**src/rtl/riscv_pkg.sv**
```systemverilog
// Shared RISC-V encoding constants and instruction-format decode for the encoder slice.
package riscv_pkg;

    localparam logic [6:0] OP_IMM   = 7'b0010011;
    localparam logic [6:0] OP_STORE = 7'b0100011;
    localparam logic [6:0] OP_AUIPC = 7'b0010111;
    localparam logic [6:0] OP_REG   = 7'b0110011;

    typedef enum logic [2:0] {
        FMT_I,
        FMT_S,
        FMT_U,
        FMT_R,
        FMT_NONE
    } fmt_e;

    function automatic fmt_e decode_fmt(input logic [6:0] opcode);
        case (opcode)
            OP_IMM:   return FMT_I;
            OP_STORE: return FMT_S;
            OP_AUIPC: return FMT_U;
            OP_REG:   return FMT_R;
            default:  return FMT_NONE;
        endcase
    endfunction

endpackage

```
**src/rtl/instr_field_packer.sv**
```systemverilog
// Combinational field packer: opcode + register/immediate fields -> 32-bit instruction word.
// DATA_WIDTH must be at least 32; wider words are zero-extended.
module instr_field_packer
    import riscv_pkg::*;
#(
    parameter int DATA_WIDTH = 32
) (
    input  logic [6:0]            opcode,
    input  logic [4:0]            rd,
    input  logic [4:0]            rs1,
    input  logic [4:0]            rs2,
    input  logic [2:0]            funct3,
    input  logic [6:0]            funct7,
    input  logic [DATA_WIDTH-1:0] imm,
    output logic [DATA_WIDTH-1:0] word,
    output logic                  fmt_valid,
    output logic                  imm_ok
);

    fmt_e        fmt;
    logic [31:0] enc;
    logic        imm_fits_12;

    assign fmt = decode_fmt(opcode);

    // Fits a signed 12-bit field when every bit from 11 upward is a copy of the sign.
    assign imm_fits_12 = (&imm[DATA_WIDTH-1:11]) || !(|imm[DATA_WIDTH-1:11]);

    always_comb begin
        enc       = '0;
        fmt_valid = 1'b1;
        imm_ok    = 1'b1;
        case (fmt)
            FMT_I: begin
                enc    = {imm[11:0], rs1, funct3, rd, opcode};
                imm_ok = imm_fits_12;
            end
            FMT_S: begin
                enc    = {imm[11:5], rs2, rs1, funct3, imm[4:0], opcode};
                imm_ok = imm_fits_12;
            end
            FMT_U: begin
                enc    = {imm[31:12], rd, opcode};
                imm_ok = (imm[11:0] == 12'd0);
            end
            FMT_R: begin
                enc = {funct7, rs2, rs1, funct3, rd, opcode};
            end
            default: begin
                fmt_valid = 1'b0;
            end
        endcase
    end

    assign word = DATA_WIDTH'(enc);

endmodule

```
**src/rtl/instr_encoder.sv**
```systemverilog
// Instruction encoder: packs requests into words and writes them, with addresses, through a 2-entry FIFO.
// Optional macro INSTR_ENC_IMM_CHECK_EN turns out-of-range immediates into errors instead of truncating.
module instr_encoder
    import riscv_pkg::*;
#(
    parameter int DATA_WIDTH = 32,
    parameter int ADDR_WIDTH = 10,
    parameter int BASE_ADDR  = 0
) (
    input  logic                  clk,
    input  logic                  rst,
    input  logic                  flush,
    input  logic                  in_valid,
    output logic                  in_ready,
    input  logic [6:0]            in_opcode,
    input  logic [4:0]            in_rd,
    input  logic [4:0]            in_rs1,
    input  logic [4:0]            in_rs2,
    input  logic [2:0]            in_funct3,
    input  logic [6:0]            in_funct7,
    input  logic [DATA_WIDTH-1:0] in_imm,
    output logic                  out_valid,
    input  logic                  out_ready,
    output logic [ADDR_WIDTH-1:0] out_addr,
    output logic [DATA_WIDTH-1:0] out_instr,
    output logic                  err,
    output logic [7:0]            err_count
);

    localparam logic [ADDR_WIDTH-1:0] BASE = ADDR_WIDTH'(BASE_ADDR);
    localparam logic [ADDR_WIDTH-1:0] STEP = ADDR_WIDTH'(4);

    // Handshakes: a transfer happens on a rising edge where valid && ready; valid never
    // waits on ready, and the presented payload holds steady until that edge.
    logic [DATA_WIDTH-1:0] enc_word;
    logic                  fmt_valid;
    logic                  imm_ok;
    logic                  req_ok;
    logic                  accept;
    logic                  push;
    logic                  pop;
    logic                  err_now;

    logic [DATA_WIDTH-1:0] mem_instr [2];
    logic [ADDR_WIDTH-1:0] mem_addr  [2];
    logic                  rd_ptr;
    logic                  wr_ptr;
    logic [1:0]            count;
    logic [ADDR_WIDTH-1:0] addr_q;

    instr_field_packer #(
        .DATA_WIDTH(DATA_WIDTH)
    ) u_packer (
        .opcode    (in_opcode),
        .rd        (in_rd),
        .rs1       (in_rs1),
        .rs2       (in_rs2),
        .funct3    (in_funct3),
        .funct7    (in_funct7),
        .imm       (in_imm),
        .word      (enc_word),
        .fmt_valid (fmt_valid),
        .imm_ok    (imm_ok)
    );

`ifdef INSTR_ENC_IMM_CHECK_EN
    assign req_ok = fmt_valid && imm_ok;
`else
    logic unused_imm_ok;
    assign unused_imm_ok = imm_ok;
    assign req_ok        = fmt_valid;
`endif

    assign in_ready  = !rst && !flush && (count != 2'd2);
    assign out_valid = (count != 2'd0);
    assign out_instr = mem_instr[rd_ptr];
    assign out_addr  = mem_addr[rd_ptr];

    // A rejected request is still consumed; it only skips the push and the address bump.
    assign accept  = in_valid && in_ready;
    assign push    = accept && req_ok;
    assign err_now = accept && !req_ok;
    assign pop     = out_valid && out_ready;

    always_ff @(posedge clk) begin
        if (rst) begin
            count     <= 2'd0;
            rd_ptr    <= 1'b0;
            wr_ptr    <= 1'b0;
            addr_q    <= BASE;
            err       <= 1'b0;
            err_count <= 8'd0;
            for (int i = 0; i < 2; i++) begin
                mem_instr[i] <= '0;
                mem_addr[i]  <= BASE;
            end
        end else begin
            err <= err_now;
            if (err_now && (err_count != 8'hFF)) begin
                err_count <= err_count + 8'd1;
            end
            if (flush) begin
                count  <= 2'd0;
                rd_ptr <= 1'b0;
                wr_ptr <= 1'b0;
                addr_q <= BASE;
            end else begin
                if (push) begin
                    mem_instr[wr_ptr] <= enc_word;
                    mem_addr[wr_ptr]  <= addr_q;
                    wr_ptr            <= ~wr_ptr;
                    addr_q            <= addr_q + STEP;
                end
                if (pop) begin
                    rd_ptr <= ~rd_ptr;
                end
                case ({push, pop})
                    2'b10:   count <= count + 2'd1;
                    2'b01:   count <= count - 2'd1;
                    default: count <= count;
                endcase
            end
        end
    end

endmodule

```
**config.mk**
```make
export PLATFORM = ihp-sg13g2
export DESIGN_NAME = instr_encoder
export DESIGN_NICKNAME = d
export VERILOG_FILES = /design/src/rtl/riscv_pkg.sv /design/src/rtl/instr_field_packer.sv /design/src/rtl/instr_encoder.sv
export SDC_FILE = /design/constraint.sdc
export NUM_CORES = 1
export LEC_CHECK = 0
export BUFFER_PORTS_ARGS = -buffer_cell sg13g2_buf_2
export CAP_MARGIN = 25
export CORE_MARGIN = 18
export CORE_UTILIZATION = 60
export CTS_CLUSTER_SIZE = 5
export DETAILED_ROUTE_END_ITERATION = 10
export PLACE_DENSITY = 0.95
export SLEW_MARGIN = 20
export SYNTH_ARGS = -nofsm -noshare
export SYNTH_HDL_FRONTEND = slang
export SYNTH_SLANG_ARGS = --single-unit
```
**constraint.sdc**
```tcl
create_clock -name clk -period 3.1 [get_ports clk]
set_input_delay 0.465 -clock clk [delete_from_list [all_inputs] [get_ports clk]]
set_output_delay 0.465 -clock clk [all_outputs]
set_load 0.03 [all_outputs]
```
==> key figures, run 1 <==
Run status
  • Outcome: finished with violations
  • Failing checks: max-fanout violations

Finish
  • FF+latch area: between 0.004 and 0.005 sq mm
  • Diodes inserted: 0
  • Share of layout cells above drive strength 1: a little under a fifth
  • Multi-input logic area: between 0.004 and 0.005 sq mm
  • # fillers: ~680
  • Nets: between 800 and 900
  • Layout area overhead: 20.3%

CTS
  • CTS Hold Bufs: 0
  • Clk pin slew, worst setup/hold paths: ~40 ps
  • Clk sinks: between 90 and 100
  • CTS Buf Count: 17
  • H-tree depth: 4
  • CTS tree: built
  • Post-cts repair resize count: 0
  • CTS Root Cell: buf_4
  • CTS max path bufs: 2
  • Post-CTS Setup Bufs: 0
  • Worst skew pair latency: roughly 340 ps

Power
  • PD cells: 216 mW/mm^2
  • Leakage: 331 nW
  • VDD IR-drop max: 3820 uV

Place
  • PortBufs: 117
  • Pre-CTS setup slack: between 1000 and 1500 ps
  • Hpwl dp: 16.5 mm
  • GPL Wtd Cong: about 0.5

Logic synthesis
  • #FFs+latches synth: between 90 and 100
  • Register area share after synthesis: approximately 49%
  • Mean Syn Cell Area: ~17 sq um
  • List of most frequent post-synthesis cells: 96 x dfrbpq_1, 88 x o21ai_1, 48 x nand3b_1, 44 x mux2_1, 38 x nand2b_1
  • Post-Synthesis Cells: around 560
  • Ys flop type: dfrbpq_1
  • Yosys warns: 1
  • Leading area contributor after synthesis: dfrbpq_1
  • Area fraction of the dominant cell type after synthesis: between 40% and 50%
  • Synthesized area: slightly below 0.01 sq mm
  • Top cells by area, synth: dfrbpq_1 49%, mux2_1 8.3%, o21ai_1 8.3%, nand3b_1 6.3%, nand2b_1 3.6%
  • Count of cell types in the netlist: 35
  • Count leader, synth: dfrbpq_1

Timing
  • Slew @ Worst Pin: ~600 ps
  • RSZ-0062 raised after global routing: no
  • Final Hold Viols: 0
  • Final setup vio count: 0
  • Final setup margin: ~1200 ps
  • Crit path time final: just under 2000 ps
  • Period Utilization, post-route: 61.9%
  • Worst slew margin: about three quarters
  • Clk_skew: 5.91 ps
  • Post-Route Setup TNS: 0 ps
  • Final Max Slew Viols: 0
  • Maximum operating frequency: around 0.52 GHz
  • Max-fanout violation count: 1

Floorplan
  • Num tapcells: 0
  • Initial core utilization: between 60% and 70%
  • Num rows: 33
  • Core area: between 0.015 and 0.02 sq mm
  • Die area: approximately 0.027 sq mm
  • I/O Pins: 122
  • Die W: 163 um
  • Die height: approximately 160 um

Flow run
  • Total of max-cap violations: 0

Global routing
  • GRT Overall Usage: between 10% and 20%
  • Metal3 usage: between 10% and 20%
  • Total gr overflow: 0
  • Number of global-route vias before repair: ~4,800
  • Metal4 GRT Util: less than 1%
  • GRT busiest layer: Metal2
  • GR Util Metal2: just under 30%
  • Pin count of the biggest net entering global routing: 17
  • First-pass GRT wire length: 32.0 mm
  • Antenna violations before repair: 0

Drt
  • Remaining routing DRC violations: 0
  • Initial drt markers: 384
  • Vias/cell: approximately 6.0
  • Total Wirelength: 20.5 mm
  • Vias: 4,734
  • DRT Pass-1 Iters: 5
  • ANT nets after route: 0
  • Wirelength per Cell: 26.0 um

Setup path
  • Crit path kind: reg2out
  • Crit path DAT: roughly 1500 ps
  • Critical-path maximum fanout: 8
  • CP required: 2630 ps
  • Worst Setup End Kind: output port
  • Critical path launch point type: register

Hold path
  • Worst min-delay path class: in2reg
==> area by class of cell <==
| class | instances | area share (%) |
|---|---|---|
| tie | 100 | 6.25 |
| clock buffer | 17 | 3.38 |
| multi-input combinational | 393 | 36.8 |
| inverter | 11 | 0.516 |
| timing repair buffer | 171 | 12.5 |
| sequential | 96 | 40.5 |
==> kinds of logic after synthesis <==
kind of cell / share of synthesized area [%]
XOR/XNOR: 1.20
AO/OA/AOI/OAI: 13.4
buffers and inverters: 6.83
flip-flops: 48.7
AND/OR/NAND/NOR: 21.4
multiplexers: 8.27
other: 0.150
==> metal layers <==
layer / vias to the layer above / wire length [um]
Metal4: 7 / 1150
Metal2: 2137 / 11400
Metal5: - / 40
Metal3: 196 / 7820
Metal1: 2394 / -
==> power breakdown <==
| part | switching [mW] | internal (mW) |
|---|---|---|
| Sequential | 0.00123 | 1.68 |
| Clock | 0.296 | 0.389 |
| Combinational | 0.0792 | 0.0634 |
==> flip-flops by register name, indices dropped and copies added (netlist names), named ones only <==
name	cells
mem_instr	58
mem_addr	16
addr_q	8
err_count	8
count	2
err	1
rd_ptr	1
wr_ptr	1
==> through the flow <==
stage	power (mW)	hold slack, ps	area (sq um)	instances	utilization [%]
2_1_floorplan	1.79	269	10400	656	-
6_report	2.50	286	11600	788	73.7
4_1_cts	2.51	276	11600	788	73.7
5_1_grt	2.57	266	11600	788	73.7
3_5_place_dp	1.83	284	11200	771	71.2
3_3_place_gp	1.83	281	11200	771	71.2
==> cell usage in the layout, fill, tap and decap left out, types with 10 or more instances in the layout <==
| cell type | instances |
|---|---|
| dfrbpq_1 | 96 |
| nand3b_1 | 48 |
| and2_1 | 10 |
| mux2_1 | 44 |
| nand2_1 | 35 |
| tiehi | 96 |
| nor2_1 | 19 |
| a21oi_1 | 25 |
| buf_8 | 16 |
| inv_1 | 11 |
| nand2b_1 | 38 |
| buf_1 | 53 |
| o21ai_1 | 88 |
| buf_2 | 118 |
| nand4_1 | 10 |
==> critical path, stage by stage, from the launching register on <==
cell	delay, ps
dfrbpq_1	300
buf_1	200
buf_1	260
mux2_1	230
buf_2	130
==> path summary, 6_finish.rpt <==
check | start | end | slack [ps] | depth (start not counted)
min | rst | err_count[7] | 290 | 2
max reg2reg | count[0] | mem_instr[0][20] | 1390 | 6
max | register | out_instr[12] | 1180 | 4
min reg2reg | mem_instr[1][15] | mem_instr[1][15] | 290 | 2
Note: power is estimated with default switching activity, not from simulation.
==> run 2: changes to the inputs <==
CORE_UTILIZATION = 50   (was 60)
PLACE_DENSITY = 0.85   (was 0.95)
clock period = 1.7 ns   (was 3.1 ns; I/O delays follow)
==> run 2 against run 1 <==
- the flow still finishes with violations (max-fanout violations)
- via count is 3.0% lower
- final area is 0.48% higher
- sequential power is 82% higher
- utilization is 12 points lower
- clock power is 82% higher
==> key figures, run 2 (synthesized netlist as in run 1, its figures left out) <==
Run status
  • Outcome: finished with violations
  • Failing checks: max-fanout violations

Drt
  • Metal4 routed WL: roughly 850 um
  • Remaining routing DRC violations: 0
  • Wirelength per Cell: roughly 25 um
  • Vias/cell: about 5.8
  • Metal3 routed WL: roughly 7.8 mm
  • Total Wirelength: ~20 mm
  • Metal2 Wirelength: between 10 and 15 mm
  • Initial drt markers: between 300 and 400
  • DRT Pass-1 Iters: 4
  • ANT nets after route: 0
  • Vias: 4,592

Power
  • Pwr Total: approximately 4.6 mW
  • Leakage: ~500 nW
  • PD cells: ~390 mW/mm^2
  • VDD IR-drop max: between 6000 and 7000 uV

Setup path
  • Crit path DAT: between 1000 and 1500 ps
  • Worst reg2reg startpoint: count[0]
  • CP required: roughly 1400 ps
  • Reg-to-Reg End: mem_instr[0][4]
  • Worst setup path endpoint: out_addr[3]
  • Reg2reg setup slack: around 260 ps
  • Reg2Reg Depth: 6
  • Worst Setup End Kind: output port
  • Critical path launch point type: register
  • Crit path kind: reg2out
  • Critical-path maximum fanout: 8

Finish
  • Multi-input logic area: 0.00427 sq mm
  • Commonest non-fill, non-tap cell in the layout: buf_2
  • Layout area overhead: 20.9%
  • Diodes inserted: 0
  • Share of layout cells above drive strength 1: 18.5%
  • FF+latch area: roughly 0.0047 sq mm
  • Largest register FFs: 58
  • Most flop-heavy register: mem_instr
  • Most frequent cells in the layout: 121 x buf_2, 96 x dfrbpq_1, 96 x tiehi
  • Fin util: slightly above 60%
  • Largest regs: mem_instr x58, mem_addr x16
  • # fillers: slightly above 1,000
  • Nets: around 870

CTS
  • Clk sinks: between 90 and 100
  • CTS Root Cell: buf_4
  • H-tree depth: 4
  • CTS Hold Bufs: 0
  • Worst skew pair latency: roughly 340 ps
  • Post-CTS Setup Bufs: 0
  • Clk pin slew, worst setup/hold paths: ~40 ps
  • CTS Buf Count: 17
  • CTS max path bufs: 2
  • CTS tree: built
  • Post-cts repair resize count: 0

Floorplan
  • Num tapcells: 0
  • Die height: 175 um
  • I/O Pins: 122
  • Core area: ~0.019 sq mm
  • Die W: around 170 um
  • Num rows: 36
  • Initial core utilization: 51.3%
  • Die area: between 0.03 and 0.04 sq mm

Global routing
  • GRT Overall Usage: 9.10%
  • Pin count of the biggest net entering global routing: 17
  • Total gr overflow: 0
  • Number of global-route vias before repair: 4,845
  • First-pass GRT wire length: 32.1 mm
  • Antenna violations before repair: 0

Timing
  • Worst slew margin: between 70% and 80%
  • Period Utilization, post-route: ~92%
  • RSZ-0062 raised after global routing: no
  • Final Hold Viols: 0
  • Max-fanout violation count: 1
  • Post-Route Setup TNS: 0 ps
  • Maximum operating frequency: about 0.64 GHz
  • Final setup vio count: 0
  • Crit path time final: between 1500 and 2000 ps
  • Final Max Slew Viols: 0
  • Slew @ Worst Pin: 520 ps
  • Clk_skew: around 4.2 ps

Flow run
  • Total of max-cap violations: 0

Place
  • Hpwl dp: about 16 mm
  • PortBufs: between 100 and 150
  • GPL Wtd Cong: 0.531

Hold path
  • Worst min-delay path class: in2reg
## run 2: worst min-delay path by stage
stage	cells past startpoint	start	slack (ps)	to
after floorplan	2	mem_instr[1][1]	270	mem_instr[1][1]
after global placement	2	mem_instr[1][1]	280	mem_instr[1][1]
after detailed placement	2	mem_instr[1][1]	280	mem_instr[1][1]
after CTS	2	rst	60	err_count[7]
after global routing	2	rst	50	err_count[6]
final	2	rst	70	err_count[7]
## run 2: power by group
group          internal, mW  switching (mW)
Sequential             3.06         0.00212
Clock                 0.710           0.535
Combinational         0.117           0.143
## run 2: final cells by class
| type | instances | area share, % |
|---|---|---|
| tie | 100 | 6.22 |
| inverter | 11 | 0.513 |
| clock buffer | 17 | 3.36 |
| multi-input combinational | 393 | 36.6 |
| timing repair buffer | 178 | 13.0 |
| sequential | 96 | 40.3 |
## run 2: per-stage QoR
step | setup WS (ps) | instance area, sq um | cells | hold slack (ps)
4_1_cts | 103 | 11700 | 795 | 56.6
5_1_grt | 20.1 | 11700 | 795 | 50.4
6_report | 136 | 11700 | 795 | 72.8
3_5_place_dp | 58.8 | 11300 | 778 | 284
2_1_floorplan | 368 | 10400 | 656 | 269
3_3_place_gp | 145 | 11300 | 778 | 281
## run 2: layer usage
metal / GRT usage (%) / vias to the layer above / part of all wire [%]
Metal1: - / 2403 / -
Metal4: 0.252 / 0 / 4.3
Metal5: 0 / - / 0
Metal3: 12.6 / 112 / 39
Metal2: 25.1 / 2077 / 57
## run 2: worst max-delay path: stages (launching register included)
cell and delay [ps]:
dfrbpq_1 330, buf_1 160, buf_2 160, mux2_1 200, buf_2 120
==> run 3: changes to the inputs <==
BUFFER_PORTS_ARGS = unset   (was -buffer_cell sg13g2_buf_2)
CORE_UTILIZATION = 56   (was 50)
DONT_BUFFER_PORTS = 1   (was unset)
==> run 3 against run 2 <==
- the flow finishes with violations (negative hold slack, max-fanout violations)
- cell count down 17%
- sequential power about the same
- combinational power fell by 37%
- critical path type unchanged
- die area is 8.6% lower
- final area is 10% lower
==> key figures, run 3 (synthesized netlist as in run 1, its figures left out) <==
Finish
  • Largest regs: mem_instr x58, mem_addr x16
  • Most flop-heavy register: mem_instr
  • FF+latch area: between 0.004 and 0.005 sq mm
  • Most frequent cells in the layout: 96 x dfrbpq_1, 96 x tiehi, 88 x o21ai_1
  • Layout area overhead: 8.44%
  • Largest register FFs: just under 60
  • Multi-input logic area: around 0.0043 sq mm
  • # fillers: between 800 and 900
  • Layout Cells excl Fill: around 660
  • Nets: about 730
  • Diodes inserted: 0
  • Share of layout cells above drive strength 1: 4.26%

Global routing
  • Number of global-route vias before repair: 4,166
  • GRT Overall Usage: 8.79%
  • Pin count of the biggest net entering global routing: 82
  • First-pass GRT wire length: between 20 and 30 mm
  • Antenna violations before repair: 0
  • Total gr overflow: 0

Floorplan
  • Die W: approximately 170 um
  • Initial core utilization: a little under three fifths
  • Die area: roughly 0.028 sq mm
  • Core area: between 0.015 and 0.02 sq mm
  • Num tapcells: 0
  • Num rows: 34
  • Die height: 167 um
  • I/O Pins: 122

Timing
  • Worst slew margin: a little under nine tenths
  • RSZ-0062 raised after global routing: no
  • Slew @ Worst Pin: 357 ps
  • Maximum operating frequency: approximately 0.64 GHz
  • Final setup vio count: 0
  • Crit path time final: about 1600 ps
  • Final Max Slew Viols: 0
  • Max-fanout violation count: 1
  • Post-Route Setup TNS: 0 ps
  • Period Utilization, post-route: 92.1%
  • Clk_skew: 5.75 ps
  • Hold slack: -9.76 ps
  • Final Hold Viols: 1

Place
  • GPL Wtd Cong: 0.545
  • PortBufs: 0
  • Hpwl dp: 14.1 mm
  • Inst Count DP: 640

Drt
  • Initial drt markers: roughly 300
  • Remaining routing DRC violations: 0
  • Wirelength per Cell: between 20 and 30 um
  • DRT Pass-1 Iters: 4
  • Total Wirelength: 18.0 mm
  • Vias/cell: approximately 6
  • Vias: ~4,100
  • ANT nets after route: 0

Setup path
  • Buffer and inverter count on the worst path: 2
  • Slowest CP cell: dfrbpq_1
  • Reg-to-Reg End: mem_addr[1][7]
  • Crit path kind: reg2out
  • Critical-path maximum fanout: 8
  • CP required: 1440 ps
  • Worst Setup End Kind: output port
  • Reg2reg setup slack: ~240 ps
  • Cell count along the critical path: 3
  • Delay-heaviest family, CP: buffers and inverters
  • Worst reg2reg startpoint: count[0]
  • Critical path launch point type: register
  • Crit path DAT: around 1300 ps
  • CP Cell Sequence: buf_2 > buf_1 > mux2_1
  • Max stage delay on crit path: between 200 and 300 ps
  • Reg2Reg Depth: 7

CTS
  • Clk sinks: 96
  • CTS Buf Count: 17
  • CTS max path bufs: 2
  • H-tree depth: 4
  • CTS Root Cell: buf_4
  • Worst skew pair latency: between 300 and 400 ps
  • Clk pin slew, worst setup/hold paths: roughly 40 ps
  • CTS tree: built
  • Post-cts repair resize count: 0

Hold path
  • Worst min-delay path class: in2reg
  • Hold Path Stages: 1
  • Hold Path End: err_count[6]
  • Hold_sp: rst

Power
  • Pwr Total: roughly 4.5 mW
  • PD cells: between 400 and 500 mW/mm^2
  • VDD IR-drop max: a little under 5000 uV
  • Leakage: roughly 440 nW

Run status
  • Failing checks: negative hold slack, max-fanout violations
  • Outcome: finished with violations

Flow run
  • Total of max-cap violations: 0
-- run 3: cell count changes in the layout (fill, tap and decap cells not counted) --
cell / change
buf_1: -19
buf_2: -119
dlygate4sd3_1: +1
-- run 3: layout make-up --
cell class / count / share of cell area, %
multi-input cells: 393 / 40.8
inverters: 11 / 0.572
clock buffers: 17 / 3.75
flip-flops and latches: 96 / 44.9
tie cells: 100 / 6.94
repair buffers: 41 / 2.97
-- run 3: through the flow --
step	hold slack, ps	utilization, %	setup slack (ps)	cell area (sq um)
floorplan	269	-	368	10400
global placement	281	59.9	285	10100
detailed placement	284	59.9	214	10100
CTS	7.74	62.4	85.6	10500
global route	4.03	62.4	1.24	10500
finish	-9.76	62.4	134	10500
-- run 3: power by group --
part | switching (mW) | internal, mW
logic | 0.0927 | 0.0706
registers | 0.00518 | 3.06
clock network | 0.540 | 0.709
-- run 3: what timing repair did --
item / 4_1_cts / 5_1_grt
setup endpoints to repair: 0 / 0
hold buffers: 1 / 0
setup buffers: 0 / 0
endpoints found under the hold margin: 4 / 0
-- run 3: how the worst max path moves through the flow --
stage | from | end | slack, ps
detailed placement | rst | mem_addr[1][4] | 210
global route | register | out_addr[7] | 1
finish | register | out_addr[7] | 130
CTS | register | out_addr[7] | 90
floorplan | register | out_instr[1] | 370
global placement | in_opcode[5] | mem_addr[1][6] | 280
-- run 3: worst reg2reg max path, delay by kind of cell, from the launching register on --
kind	cells	stage delay (ps)
AO/OA/AOI/OAI	1	50
buffers and inverters	2	380
flip-flops	1	240
AND/OR/NAND/NOR	4	660
-- run 3: per-layer routing --
metal	vias up	track usage, %	routed length (um)	share of wire [%]
Metal4	0	0	252	1.4
Metal1	2122	-	-	-
Metal3	62	12.6	7560	42
Metal5	-	0	0	0
Metal2	1886	23.9	10200	57
